[src/rtl/delay_tap_reader.sv]
// Echo tap fetcher: reads the sample lying `delay` behind the write pointer
// through a req/gnt/rvalid arbiter port, with timeout recovery and a one-deep pending slot.
module delay_tap_reader #(
    parameter int SIG_BITS = 16,
    parameter int DLY_B    = 14,
    parameter int TIMEOUT  = 64
) (
    input  logic                clk_i,
    input  logic                reset_i,
    input  logic                wr_strobe_i,
    input  logic [DLY_B-1:0]    wr_ptr_i,
    input  logic [DLY_B-1:0]    delay_i,
    output logic                mem_req_o,
    output logic [DLY_B-1:0]    mem_addr_o,
    input  logic                mem_gnt_i,
    input  logic                mem_rvalid_i,
    input  logic [SIG_BITS-1:0] mem_rdata_i,
    output logic [SIG_BITS-1:0] tap_o,
    output logic                tap_valid_o,
    output logic                tap_underrun_o
);

    localparam int CNT_W = (TIMEOUT > 2) ? $clog2(TIMEOUT) : 1;

    typedef enum logic [1:0] {
        ST_IDLE = 2'd0,
        ST_REQ  = 2'd1,
        ST_WAIT = 2'd2,
        ST_OUT  = 2'd3
    } state_t;

    state_t              state_q;
    logic [CNT_W-1:0]    cnt_q;
    logic                pend_q;
    logic [DLY_B-1:0]    pend_addr_q;
    logic                stale_q;
    logic                mem_req_q;
    logic [DLY_B-1:0]    mem_addr_q;
    logic [SIG_BITS-1:0] tap_q;
    logic                tap_valid_q;
    logic                tap_underrun_q;

    logic [DLY_B-1:0]    eff_d;
    logic [DLY_B-1:0]    addr_d;
    logic                timeout_d;

    // A zero delay would read the slot being written, so it is clamped to one.
    always_comb begin
        eff_d     = (delay_i == '0) ? DLY_B'(1) : delay_i;
        addr_d    = wr_ptr_i - eff_d;
        timeout_d = (cnt_q == CNT_W'(TIMEOUT - 1));
    end

    always_ff @(posedge clk_i) begin
        if (reset_i) begin
            state_q        <= ST_IDLE;
            cnt_q          <= '0;
            pend_q         <= 1'b0;
            pend_addr_q    <= '0;
            stale_q        <= 1'b0;
            mem_req_q      <= 1'b0;
            mem_addr_q     <= '0;
            tap_q          <= '0;
            tap_valid_q    <= 1'b0;
            tap_underrun_q <= 1'b0;
        end else begin
            tap_valid_q    <= 1'b0;
            tap_underrun_q <= 1'b0;

            // A late response from an aborted fetch is swallowed wherever it lands.
            if (mem_rvalid_i && stale_q)
                stale_q <= 1'b0;

            if (wr_strobe_i && (state_q != ST_IDLE)) begin
                pend_q      <= 1'b1;
                pend_addr_q <= addr_d;
            end

            case (state_q)
                ST_IDLE: begin
                    if (wr_strobe_i) begin
                        mem_addr_q <= addr_d;
                        mem_req_q  <= 1'b1;
                        cnt_q      <= '0;
                        state_q    <= ST_REQ;
                    end
                end
                ST_REQ: begin
                    if (mem_gnt_i) begin
                        mem_req_q <= 1'b0;
                        cnt_q     <= cnt_q + 1'b1;
                        state_q   <= ST_WAIT;
                    end else if (timeout_d) begin
                        mem_req_q      <= 1'b0;
                        tap_valid_q    <= 1'b1;
                        tap_underrun_q <= 1'b1;
                        state_q        <= ST_OUT;
                    end else begin
                        cnt_q <= cnt_q + 1'b1;
                    end
                end
                ST_WAIT: begin
                    if (mem_rvalid_i && !stale_q) begin
                        tap_q       <= mem_rdata_i;
                        tap_valid_q <= 1'b1;
                        state_q     <= ST_OUT;
                    end else if (timeout_d) begin
                        stale_q        <= 1'b1;
                        tap_valid_q    <= 1'b1;
                        tap_underrun_q <= 1'b1;
                        state_q        <= ST_OUT;
                    end else begin
                        cnt_q <= cnt_q + 1'b1;
                    end
                end
                ST_OUT: begin
                    // A strobe landing here either refills the pending slot or starts directly.
                    if (pend_q) begin
                        mem_addr_q <= pend_addr_q;
                        pend_q     <= wr_strobe_i;
                        mem_req_q  <= 1'b1;
                        cnt_q      <= '0;
                        state_q    <= ST_REQ;
                    end else if (wr_strobe_i) begin
                        mem_addr_q <= addr_d;
                        pend_q     <= 1'b0;
                        mem_req_q  <= 1'b1;
                        cnt_q      <= '0;
                        state_q    <= ST_REQ;
                    end else begin
                        state_q <= ST_IDLE;
                    end
                end
                default: state_q <= ST_IDLE;
            endcase
        end
    end

    assign mem_req_o      = mem_req_q;
    assign mem_addr_o     = mem_addr_q;
    assign tap_o          = tap_q;
    assign tap_valid_o    = tap_valid_q;
    assign tap_underrun_o = tap_underrun_q;

endmodule

[config.mk]
export PLATFORM = ihp-sg13g2
export DESIGN_NAME = delay_tap_reader
export DESIGN_NICKNAME = d
export VERILOG_FILES = /design/src/rtl/delay_tap_reader.sv
export SDC_FILE = /design/constraint.sdc
export NUM_CORES = 1
export LEC_CHECK = 0
export BUFFER_PORTS_ARGS = -buffer_cell sg13g2_buf_2
export CAP_MARGIN = 40
export CORE_MARGIN = 20
export CORE_UTILIZATION = 40
export DETAILED_ROUTE_END_ITERATION = 10
export GPL_ROUTABILITY_DRIVEN = 1
export MAX_ROUTING_LAYER = Metal4
export PLACE_DENSITY = 0.6
export REMOVE_ABC_BUFFERS = 1
export SLEW_MARGIN = 30
export SYNTH_ARGS = -nofsm -noshare
export SYNTH_HDL_FRONTEND = slang
export SYNTH_SLANG_ARGS = --single-unit
[constraint.sdc]
create_clock -name clk_i -period 4.24 [get_ports clk_i]
set_input_delay 0.848 -clock clk_i [delete_from_list [all_inputs] [get_ports clk_i]]
set_output_delay 0.848 -clock clk_i [all_outputs]
set_load 0.1 [all_outputs]
; Word-level counts from Yosys, hierarchy flattened
; Cells that the tools add are included.
[op_classes]
n_eq_ne = 7
muxes = 36
addsub = 2
reduce_logical = 11
[ops]
columns = operator, n
row1 = 2-to-1 mux 14 bit, 3
row2 = 2-to-1 mux 6 bit, 5
row3 = one-hot mux 14 bit (2 select lines), 1
row4 = one-hot mux 6 bit (4 select lines), 1
row5 = 2-to-1 mux 1 bit, 18
row6 = logical NOT 14 bit, 1
row7 = subtractor 14 bit, 1
row8 = 2-to-1 mux 2 bit, 4
row9 = one-hot mux 2 bit (4 select lines), 1
row10 = "adder 6 x 1 -> 6 bit, second input constant", 1
row11 = "== test 6 bit, second input constant", 1
row12 = "== test 2 bit, second input constant", 2
row13 = "!= test 2 bit, second input constant", 2
row14 = one-hot mux 1 bit (2 select lines), 2
row15 = AND reduction 2 bit, 2
row16 = nonzero test 2 bit, 2
row17 = logical AND 1 bit, 3
row18 = "!= test 3 bit, second input constant", 1
row19 = one-hot mux 1 bit (3 select lines), 1
row20 = nonzero test 3 bit, 1
row21 = "== test 2 x 1 -> 1 bit, second input constant", 1
row22 = logical NOT 2 bit, 1
row23 = logical NOT 1 bit, 1
[totals]
ff_bits = 57
input_bits = 49

; Depth between registers and ports, before layout
; Gate-level depths: netlist (run 1).
[logic_depth]
ltp_word = 6
ltp_mapped = 11
depth_no_buf = 9

; Worst setup path after synthesis (run 1)
; No wires, ideal clock.
[synth_path]
path_kind = input-to-reg
startpoint = input delay_i[2]
endpoint = register mem_addr_q[11] (netlist: mem_addr_o[11])
stages = 11
setup_slack_ns = 2.066
path_buffers = 2
arrival_time_ns = 2.047
path_cell_list = buf_8 > nor4_2 > nand4_1 > nand3_1 > buf_8 > a21o_2 > a221oi_1 > nor4_2 > xnor2_1 > a21oi_1 > o21ai_1
[synth_between]
elab_chain_cells = 6
[synth_rtl]
columns = item, line
row1 = from (decl), 12  ; input logic [DLY_B-1:0] delay_i,
row2 = logical NOT 14 bit, 49  ; eff_d = (delay_i == '0) ? DLY_B'(1) : delay_i;
row3 = 2-to-1 mux 14 bit *, 49
row4 = subtractor 14 bit *, 50  ; addr_d = wr_ptr_i - eff_d;
row5 = 2-to-1 mux 14 bit *, "81, 124"
row6 = 2-to-1 mux 14 bit, 118  ; if (pend_q) begin
row7 = one-hot mux 14 bit (2 select lines) *, 79  ; case (state_q)
row8 = to (signal assigned), 82  ; mem_addr_q <= addr_d;
row9 = to (signal assigned), 119  ; mem_addr_q <= pend_addr_q;
row10 = to (signal assigned), 125  ; mem_addr_q <= addr_d;
row11 = to (decl), 38  ; logic [DLY_B-1:0] mem_addr_q;
; Every way passes the cells marked *; elsewhere a longest branch is shown, timed or not.
; A chain may end at the register's enable or synchronous reset.

; Worst setup path after layout (run 1)
[layout_path]
startpoint = input delay_i[5]
endpoint = register mem_addr_q[11] (netlist: mem_addr_o[11])
; The elaborated chain is that of the path after synthesis.

==> summary.txt, run 1 <==
Status
  • Outcome: complete, but fails checks
  • Failing checks: max-fanout violations

Clock network
  • H-Tree Level Count: 4
  • CTS tree: built
  • CTS Buffer Depth: 2
  • Reg clk slew, reported paths: 0.03 ns
  • Setup Buffers After CTS: 0
  • CTS Root Cell: buf_4
  • Post-cts resize count: 0
  • CTS Hold Bufs: 0
  • CTS Sinks: 57
  • Worst-skew pair later-pin latency: 0.33 ns
  • Total CTS buffers: 17

GRT
  • Vias in the first global route: 3581
  • GRT overflow: 0
  • Largest net degree at the start of global routing: 17
  • Global router's overall resource usage: 0.09379
  • First-pass GRT wire length: approximately 22000 um
  • Initial antenna violation count: 0

Setup path
  • Nature of the critical path endpoint: flip-flop
  • R2R depth: 9
  • Req. time, crit path: 4.44 ns
  • CP max stage cell: nor4_2
  • Stages on the worst setup path: 10
  • Cell family with most CP delay: simple AND/OR/NAND/NOR gates
  • Max Fanout on Critical Path: 6
  • Worst-path cell chain: buf_2 > nor4_1 > nand4_1 > nand3_1 > a21o_2 > a221oi_1 > nor4_2 > xnor2_1 > a21oi_1 > o21ai_1
  • Critical Path Source Type: primary input
  • Arrival time worst endpoint: roughly 2.4 ns
  • Kind of critical path: in2reg
  • Slowest stage delay, CP: 0.25 ns
  • WP buf/inv: 1

Cells and area
  • Nets@finish: 649
  • Multi-input logic area: roughly 0.0032 mm2
  • Synth-to-layout area growth: 22.77%
  • Most frequent cells in the layout: 81 x buf_2, 79 x nand2_1, 57 x dfrbpq_1, 57 x tiehi, 46 x nor2_1
  • Final Non-Filler Cells: between 600 and 700
  • Most common cell after layout, fill and taps aside: buf_2
  • Fraction of layout cells with a size suffix above 1: 0.1785
  • Fin util: 0.5157
  • # diodes: 0
  • Register Area: about 0.0028 mm2
  • Number of fill cells: 930

Die
  • Die area: around 0.028 mm2
  • Ports: 82
  • Tap Cells: 0
  • Chip width: between 150 and 200 um
  • Die Height: between 150 and 200 um
  • Total core area: 0.01527 mm2
  • Initial Util: 0.4200
  • Placement Rows: 32

Routing
  • DRC Markers: 0
  • Vias: around 3300
  • Iter 0 DRT Violations: roughly 150
  • Via/cell ratio: 5.534
  • Avg WL per Cell: 22.42 um
  • 1st-pass router iterations: 4
  • DRT antenna net count: 0
  • Routed wire length: 13560 um

Synthesis
  • Yosys warnings: 1
  • Register area share after synthesis: 0.4354
  • Mean Syn Cell Area: about 14 um2
  • Mapped Cells: around 450
  • Netlist cell types: 35
  • Seq cells post-synth: 57
  • Post-synth design cell area: 0.006414 mm2

Timing
  • Clk_skew: 0.004984 ns
  • Final hold violations: 0
  • Actual slew at the worst max-slew pin: 0.3660 ns
  • Peak Freq: 0.4594 GHz
  • RSZ-0062 raised after global routing: no
  • Final setup fails: 0
  • Max-fanout violation count: 1
  • Rel. slew slack: 0.8540
  • Setup TNS: 0 ns
  • Final worst path period need: 2.177 ns
  • Crit share post-route: 0.5134
  • Max-slew violation count: 0

Placed design
  • Routability Congestion: 0.6596
  • DP HPWL: ~11000 um
  • IO buf count: slightly above 80
  • Placed cell count: about 580

Hold path
  • Cell count of the worst hold path: 2
  • Tightest Hold Check Type: reg2reg

Power and ir drop
  • Pwr Density: 187.5 mW/mm2
  • Tot Pwr: 1.477 mW
  • Net Switching: 343.2 uW
  • Register share of total power: 0.529
  • Clk network pwr share: 0.307
  • Worst vdd ir: ~2.3 mV
  • Net Sw Frac: 0.2324
  • Combinational power share: 0.164
  • Pleak: 491.4 nW
  • Cell-internal power: 1.133 mW

Run
  • Max Cap Viol: 0
[layout make-up]
class                   count  area share
tie cells                  57     0.05253
inverters                  22     0.01521
clock inverters             7    0.004839
repair buffers            104      0.1145
multi-input cells         341      0.4085
clock buffers              17     0.04977
flip-flops and latches     57      0.3546
[power by group through the flow]
| stage | combinational (mW) | sequential, mW | clock, mW |
|---|---|---|---|
| floorplan | 0.103 | 0.851 | 0 |
| finish | 0.242 | 0.782 | 0.453 |
| CTS | 0.242 | 0.782 | 0.462 |
| global placement | 0.239 | 0.789 | 0 |
| global route | 0.264 | 0.784 | 0.487 |
| detailed placement | 0.242 | 0.789 | 0 |
[logic make-up after synthesis]
group | after synthesis | synth area share
compound gates | 119 | 0.1858
xor+xnor | 21 | 0.04753
buf+inv | 47 | 0.06196
flops | 57 | 0.4354
mux | 2 | 0.008770
other cells | 1 | 0.001132
simple gates | 199 | 0.2594
[state kept, by name, summed over array words and instances, names as in the netlist]
name,cells
pend_addr_q,14
mem_addr_o,14
stale_q,1
cnt_q,6
tap_underrun_o,1
tap_valid_o,1
pend_q,1
state_q,2
mem_req_o,1
tap_o,16
[through the flow]
step | hold WS [ns] | setup WS (ns) | instance area, um2
global route | 0.2960 | 1.925 | 7875
CTS | 0.2853 | 2.066 | 7875
finish | 0.2801 | 2.063 | 7875
floorplan | 0.2617 | 2.050 | 6543
detailed placement | 0.2764 | 1.734 | 7444
global placement | 0.2743 | 1.766 | 7444
[cell usage after synthesis (all sizes together)]
cell type | instances | area share
nor3 | 11 | 0.017
tiehi | 1 | 0.0011
mux2 | 1 | 0.0028
xor2 | 8 | 0.018
nor2b | 20 | 0.029
mux4 | 1 | 0.0059
nand2 | 79 | 0.089
or2 | 3 | 0.0045
and3 | 2 | 0.0040
nand2b | 14 | 0.020
a21o | 6 | 0.012
o21ai | 43 | 0.061
a221oi | 11 | 0.025
and2 | 1 | 0.0014
nand3 | 9 | 0.013
buf | 25 | 0.043
a21oi | 46 | 0.066
dfrbpq | 57 | 0.44
nor4 | 8 | 0.019
a22oi | 13 | 0.022
xnor2 | 13 | 0.029
or3 | 1 | 0.0023
nor2 | 46 | 0.052
nand4 | 5 | 0.0085
inv | 22 | 0.019
[worst register-to-register path, delay by kind of cell, from the launching register on]
kind / cells / stage delay, ns
AOI/OAI and AO/OA: 3 / 0.38
and+or+nand+nor: 3 / 0.39
buffers and inverters: 3 / 0.54
DFF: 1 / 0.20
[path summary, 6_finish.rpt]
path                 startpoint        endpoint  slack [ns]
setup / recovery     delay_i[5]  mem_addr_o[11]        2.06
hold / removal    mem_addr_o[4]   mem_addr_o[4]        0.28
setup reg to reg     state_q[0]  mem_addr_o[12]        2.61
hold reg to reg   mem_addr_o[4]   mem_addr_o[4]        0.28
[per-layer routing]
layer   routed length [um]  track usage  vias to the layer above  share of wire
Metal4                 100            0                        0         0.0074
Metal2                7189       0.1612                     1502           0.53
Metal3                6272       0.1140                       26           0.46
Metal5                   0            -                        -              0
Metal1                   -            -                     1820              -
Power figures use the tool's default switching activity.
==> inputs of run 2 (changes only) <==
--- a/config.mk
+++ b/config.mk
@@ -12,7 +12,7 @@
 export DETAILED_ROUTE_END_ITERATION = 10
 export GPL_ROUTABILITY_DRIVEN = 1
 export MAX_ROUTING_LAYER = Metal4
-export PLACE_DENSITY = 0.6
+export PLACE_DENSITY = 0.62
 export REMOVE_ABC_BUFFERS = 1
 export SLEW_MARGIN = 30
 export SYNTH_ARGS = -nofsm -noshare
==> constraint.sdc (replaced) <==
create_clock -name clk_i -period 2 [get_ports clk_i]
set_input_delay 0.4 -clock clk_i [delete_from_list [all_inputs] [get_ports clk_i]]
set_output_delay 0.4 -clock clk_i [all_outputs]
set_load 0.1 [all_outputs]
==> run 2 against run 1 <==
Compared with the run above:
- the flow still finishes with violations (max-fanout violations)
- sequential share of layout area is 0.24 points lower
- sequential cell count stayed put
- global-route usage is 0.38 points higher
- final cell count is 1.2% higher
- clock skew is 0.0021 ns higher
- largest cell class unchanged
- largest power group unchanged
- highest routed layer unchanged
==> summary.txt, run 2 (synthesis results as in run 1) <==
Status
  • Outcome: complete, but fails checks
  • Failing checks: max-fanout violations

Clock network
  • CTS Buffer Depth: 2
  • Total CTS buffers: 17
  • Setup Buffers After CTS: 0
  • CTS Hold Bufs: 0
  • CTS Root Cell: buf_4
  • CTS Sinks: 57
  • Post-cts resize count: 0
  • CTS tree: built
  • Worst-skew pair later-pin latency: 0.33 ns
  • Reg clk slew, reported paths: 0.03 ns
  • H-Tree Level Count: 4

Timing
  • Max-slew violation count: 0
  • Actual slew at the worst max-slew pin: a little over 0.5 ns
  • Rel. slew slack: 0.7971
  • Crit share post-route: 0.8133
  • RSZ-0062 raised after global routing: no
  • Peak Freq: 0.6148 GHz
  • Max-fanout violation count: 1
  • Setup TNS: 0 ns
  • Fin worst setup slack: 0.3735 ns
  • Worst hold margin: 0.2413 ns
  • Final setup fails: 0
  • Final worst path period need: 1.627 ns
  • Clk_skew: 0.007127 ns
  • Final hold violations: 0

Cells and area
  • # diodes: 0
  • Most frequent cells in the layout: 82 x buf_2, 79 x nand2_1, 57 x dfrbpq_1, 57 x tiehi, 46 x nor2_1
  • Nets@finish: 656
  • Flip-flop count of the largest register after layout: 16
  • Most common cell after layout, fill and taps aside: buf_2
  • Synth-to-layout area growth: 23.59%
  • Fraction of layout cells with a size suffix above 1: 0.1781

Power and ir drop
  • Pleak: about 490 nW
  • Pwr Density: 396.1 mW/mm2
  • Net Switching: around 730 uW
  • Register share of total power: 0.529
  • Combinational power share: 0.164
  • Cell-internal power: 2.406 mW
  • Net Sw Frac: 0.2337
  • Clk network pwr share: 0.307
  • Worst vdd ir: ~8.0 mV

Die
  • Initial Util: 0.4200
  • Chip width: approximately 170 um
  • Placement Rows: 32
  • Total core area: 0.01527 mm2
  • Tap Cells: 0
  • Die area: 0.02777 mm2
  • Die Height: 166.6 um
  • Ports: 82

Setup path
  • Nature of the critical path endpoint: flip-flop
  • Kind of critical path: in2reg
  • CP max stage cell: nor4_2
  • Max Fanout on Critical Path: 5
  • Slowest stage delay, CP: 0.24 ns
  • Critical Path Source Type: primary input
  • Worst-path cell chain: buf_2 > nor3_1 > nand4_1 > nand3_1 > a21o_2 > a221oi_1 > nor4_2 > xnor2_1 > a21oi_1 > o21ai_1
  • WP buf/inv: 1
  • Cell family with most CP delay: simple AND/OR/NAND/NOR gates
  • Req. time, crit path: 2.20 ns
  • Arrival time worst endpoint: 1.82 ns

Routing
  • Via/cell ratio: 5.538
  • Avg WL per Cell: 22.64 um
  • Vias: roughly 3400
  • Routed wire length: 13860 um
  • Iter 0 DRT Violations: around 130
  • 1st-pass router iterations: 4
  • DRT antenna net count: 0
  • DRC Markers: 0

Hold path
  • Tightest Hold Check Type: in2reg

Placed design
  • DP HPWL: 11170 um
  • IO buf count: 81
  • Pre-CTS setup slack: 0.04105 ns
  • Routability Congestion: 0.6544

GRT
  • GRT overflow: 0
  • Global router's overall resource usage: 0.09756
  • First-pass GRT wire length: around 23000 um
  • Initial antenna violation count: 0
  • Vias in the first global route: between 3000 and 4000
  • Largest net degree at the start of global routing: 17

Run
  • Max Cap Viol: 0
-- run 2: cell types whose count changed in the layout (fill, tap and decap cells not counted) --
cell   previous run  this run
buf_1            23        29
buf_2            81        82
-- run 2: worst reg2reg max path: stages, from the launching register on --
cell      delay, ns
dfrbpq_1       0.21
buf_1          0.13
nor2b_1        0.12
nor2_1         0.26
o21ai_1        0.25
buf_1          0.15
nand2_1        0.07
nand2_1        0.06
a22oi_1        0.11
nor2_1         0.05
-- run 2: layer usage --
layer   track usage  routed length, um  vias up
Metal1            -                  -     1835
Metal3       0.1150               6365       48
Metal4            0                191        0
Metal5            -                  0        -
Metal2       0.1723               7301     1506
-- run 2: final timing paths --
kind,start,to,slack (ns),cells past startpoint
worst max-delay path,delay_i[11],mem_addr_o[11],0.37,10
worst min-delay path,mem_rdata_i[15],tap_o[15],0.24,3
worst max register to register,state_q[1],cnt_q[2],0.48,9
worst min register to register,mem_addr_o[7],mem_addr_o[7],0.28,2
-- run 2: layout make-up --
class	count	area, um2
flip-flops and latches	57	2792
inverters	22	119.8
fillers	935	7343
repair buffers	111	954.4
tie cells	57	413.7
clock buffers	17	391.9
multi-input cells	341	3217
clock inverters	7	38.10
-- run 2: metrics by stage --
stage / cell area [um2] / cells / utilization / power (mW)
2_1_floorplan: 6543 / 477 / - / 2.021
3_3_place_gp: 7497 / 588 / 0.4910 / 2.185
3_5_place_dp: 7497 / 588 / 0.4910 / 2.191
4_1_cts: 7927 / 612 / 0.5191 / 3.161
5_1_grt: 7927 / 612 / 0.5191 / 3.271
6_report: 7927 / 612 / 0.5191 / 3.140
-- run 2: power by group through the flow --
stage          clock, mW  combinational (mW)  sequential, mW
6_report           0.964               0.516            1.66
5_1_grt             1.04               0.568            1.66
4_1_cts            0.982               0.518            1.66
3_5_place_dp           0               0.516            1.68
3_3_place_gp           0               0.511            1.67
2_1_floorplan          0               0.218            1.80
==> inputs of run 3 (changes only) <==
--- a/config.mk
+++ b/config.mk
@@ -5,6 +5,7 @@
 export SDC_FILE = /design/constraint.sdc
 export NUM_CORES = 1
 export LEC_CHECK = 0
+export ABC_AREA = 1
 export BUFFER_PORTS_ARGS = -buffer_cell sg13g2_buf_2
 export CAP_MARGIN = 40
 export CORE_MARGIN = 20
@@ -12,7 +13,7 @@
 export DETAILED_ROUTE_END_ITERATION = 10
 export GPL_ROUTABILITY_DRIVEN = 1
 export MAX_ROUTING_LAYER = Metal4
-export PLACE_DENSITY = 0.62
+export PLACE_DENSITY = 0.63
 export REMOVE_ABC_BUFFERS = 1
 export SLEW_MARGIN = 30
 export SYNTH_ARGS = -nofsm -noshare
==> constraint.sdc (replaced) <==
create_clock -name clk_i -period 1.4 [get_ports clk_i]
set_input_delay 0.28 -clock clk_i [delete_from_list [all_inputs] [get_ports clk_i]]
set_output_delay 0.28 -clock clk_i [all_outputs]
set_load 0.1 [all_outputs]
==> run 3 against run 2 <==
Compared with the run above:
- the run ends with max-fanout violations, negative setup slack unresolved
- clock skew is 0.0035 ns lower
- non-clock buffer count is 68 higher
- clock power is 41% higher
- core utilization is 6.7 points higher
- register-to-register slack worse by 0.30 ns
- sequential cell count stayed put
- total power is 45% higher
- critical endpoint is now mem_addr_o[9]
- largest cell class unchanged
==> summary.txt, run 3 <==
Synthesis
  • Seq cells post-synth: 57
  • Share of Yosys cell area claimed by the top area cell type: 0.4650
  • Mapped Cells: 433
  • Most frequent cell after synthesis: o21ai_1
  • Netlist cell types: 23
  • Leading post-synthesis cells by cell area: dfrbpq_1 46%, o21ai_1 11%, a21oi_1 11%
  • Commonest cells post-synth: 74 x o21ai_1, 70 x a21oi_1, 57 x dfrbpq_1, 56 x inv_1, 41 x nand2_1
  • Post-synth design cell area: 0.006006 mm2
  • Yosys top cell by area: dfrbpq_1
  • Register area share after synthesis: 0.4650
  • Top FF cell, synth: dfrbpq_1
  • Mean Syn Cell Area: 13.87 um2
  • Yosys warnings: 1

Timing
  • Final setup fails: 12
  • Actual slew at the worst max-slew pin: 0.2939 ns
  • Rel. slew slack: 0.8828
  • Max-slew violation count: 0
  • Max-fanout violation count: 1
  • Clk_skew: approximately 0.0036 ns
  • RSZ-0062 raised after global routing: yes
  • Crit share post-route: 1.088
  • Final worst path period need: 1.523 ns
  • Final hold violations: 0
  • Peak Freq: ~0.66 GHz
  • Fin worst setup slack: -0.1231 ns
  • Worst hold margin: 0.1138 ns

GRT
  • Initial antenna violation count: 0
  • First-pass GRT wire length: 21940 um
  • Global router's overall resource usage: 0.1015
  • GRT overflow: 0
  • Largest net degree at the start of global routing: 17
  • Vias in the first global route: 3575

Power and ir drop
  • Net Sw Frac: 0.2342
  • Clk network pwr share: 0.298
  • Net Switching: 1.069 mW
  • Pwr Density: 545.1 mW/mm2
  • Tot Pwr: 4.566 mW
  • Combinational power share: 0.180
  • Register share of total power: 0.523
  • Worst vdd ir: 10.71 mV
  • Pleak: 412.6 nW
  • Cell-internal power: 3.496 mW

Routing
  • Avg WL per Cell: 19.86 um
  • WL Metal4: 583 um
  • DRT antenna net count: 0
  • Via/cell ratio: 5.166
  • Metal3 wire len: 5100 um
  • DRC Markers: 0
  • Metal2 wire length: between 7000 and 8000 um
  • 1st-pass router iterations: 4
  • Routed wire length: ~13000 um
  • Iter 0 DRT Violations: 142
  • Vias: about 3500

Setup path
  • CP startpoint: delay_i[12]
  • Reg2reg start: state_q[1]
  • Reg2reg setup slack: 0.18 ns
  • R2R depth: 8
  • Max Fanout on Critical Path: 2
  • CP max stage cell: xnor2_1
  • Kind of critical path: in2reg
  • Arrival time worst endpoint: 1.73 ns
  • Worst-path cell chain: buf_2 > nor2_2 > nand2_2 > nor2_2 > nand2_2 > nand2_2 > nand2_2 > nand2_2 > nand2_2 > nand2_2 > nand2_2 > nand2_2 > nand2_2 > nand2_2 > nand2_2 > nand2_2 > nand2_2 > nand3_1 > nand2_2 > buf_1 > xnor2_1 > o21ai_1 > o21ai_1 > a21oi_1
  • Req. time, crit path: 1.60 ns
  • Worst Setup EP: mem_addr_o[9]
  • Slowest stage delay, CP: between 0.1 and 0.15 ns
  • Crit path top cell by count: nand2_2
  • Nature of the critical path endpoint: flip-flop
  • Critical Path Source Type: primary input
  • Worst reg2reg path endpoint: tap_o[13]

Placed design
  • IO buf count: 81
  • Routability Congestion: 0.6180
  • DP HPWL: 10380 um

Cells and area
  • Most common cell after layout, fill and taps aside: buf_1
  • Fraction of layout cells with a size suffix above 1: 0.2163
  • Synth-to-layout area growth: 39.49%
  • Most frequent cells in the layout: 88 x buf_1, 83 x buf_2, 74 x o21ai_1, 66 x a21oi_1, 63 x inv_1
  • Nets@finish: 719
  • Flip-flop count of the largest register after layout: 16
  • # diodes: 0

Status
  • Failing checks: max-fanout violations, negative setup slack
  • Outcome: complete, but fails checks

Die
  • Die area: 0.02642 mm2
  • Total core area: 0.01429 mm2
  • Initial Util: 0.4204
  • Tap Cells: 0
  • Ports: 82
  • Die Height: ~160 um
  • Placement Rows: 31
  • Chip width: 162.5 um

Clock network
  • CTS Root Cell: buf_4
  • Worst-skew pair later-pin latency: 0.33 ns
  • Reg clk slew, reported paths: about 0.030 ns
  • CTS Buffer Depth: 2
  • CTS Hold Bufs: 0
  • H-Tree Level Count: 4
  • CTS tree: built
  • Total CTS buffers: 17
  • CTS Sinks: 57

Hold path
  • Cell count of the worst hold path: 3
  • Tightest Hold Check Type: in2reg

Run
  • Max Cap Viol: 0
[run 3: cells by family after synthesis]
kind of cell    Yosys count  synth area share
simple gates            136            0.1934
flops                    57            0.4650
buf+inv                  73           0.07130
xor+xnor                 16           0.03867
other cells               1          0.001208
compound gates          150            0.2305
[run 3: layout make-up]
class	count	area, um2
flip-flops and latches	57	2792
clock buffers	17	391.9
inverters	56	304.8
clock inverters	7	38.10
repair buffers	179	1615
multi-input cells	302	2821
tie cells	57	413.7
fillers	820	5910
[run 3: timing repair]
item,in CTS,in global routing
pin swaps,6,21
setup endpoints to repair,10,24
setup buffers,32,9
gates resized for setup,7,13
[run 3: power groups by stage]
| stage | logic [mW] | registers [mW] | clock network [mW] |
|---|---|---|---|
| 3_5_place_dp | 0.762 | 2.41 | 0 |
| 6_report | 0.821 | 2.39 | 1.36 |
| 3_3_place_gp | 0.755 | 2.40 | 0 |
| 5_1_grt | 0.902 | 2.39 | 1.48 |
| 4_1_cts | 0.804 | 2.39 | 1.40 |
| 2_1_floorplan | 0.295 | 2.62 | 0 |
[run 3: how the worst min path moves through the flow]
| stage | from | to | slack, ns |
|---|---|---|---|
| 2_1_floorplan | pend_addr_q[5] | pend_addr_q[5] | 0.28 |
| 3_3_place_gp | mem_addr_o[0] | mem_addr_o[0] | 0.29 |
| 3_5_place_dp | mem_addr_o[0] | mem_addr_o[0] | 0.30 |
| 4_1_cts | mem_rdata_i[7] | tap_o[7] | 0.1 |
| 5_1_grt | mem_rdata_i[1] | tap_o[1] | 0.09 |
| 6_report | mem_rdata_i[7] | tap_o[7] | 0.11 |
[run 3: metal layers]
metal	vias up	GRT usage	share of wire
Metal4	0	0	0.043
Metal3	88	0.09924	0.38
Metal1	1896	-	-
Metal5	-	-	0
Metal2	1503	0.2061	0.58
[run 3: stage by stage]
step	setup WS, ns	cell area (um2)	util	TNS [ns]	std cells
after floorplan	-0.7602	6289	-	-15.27	472
after detailed placement	-0.4657	7610	0.5326	-6.597	629
after CTS	-0.09020	8339	0.5837	-0.6642	685
after global routing	-0.2862	8377	0.5864	-3.033	675
after global placement	-0.3698	7610	0.5326	-4.791	629
final	-0.1231	8377	0.5864	-0.9546	675
[run 3: worst max-delay path: cells and delay by family]
kind                      cells  cell delay, ns
and+or+nand+nor              18            0.91
AOI/OAI and AO/OA             3            0.26
xor gates and xnor gates      1            0.13
buffers and inverters         2            0.15
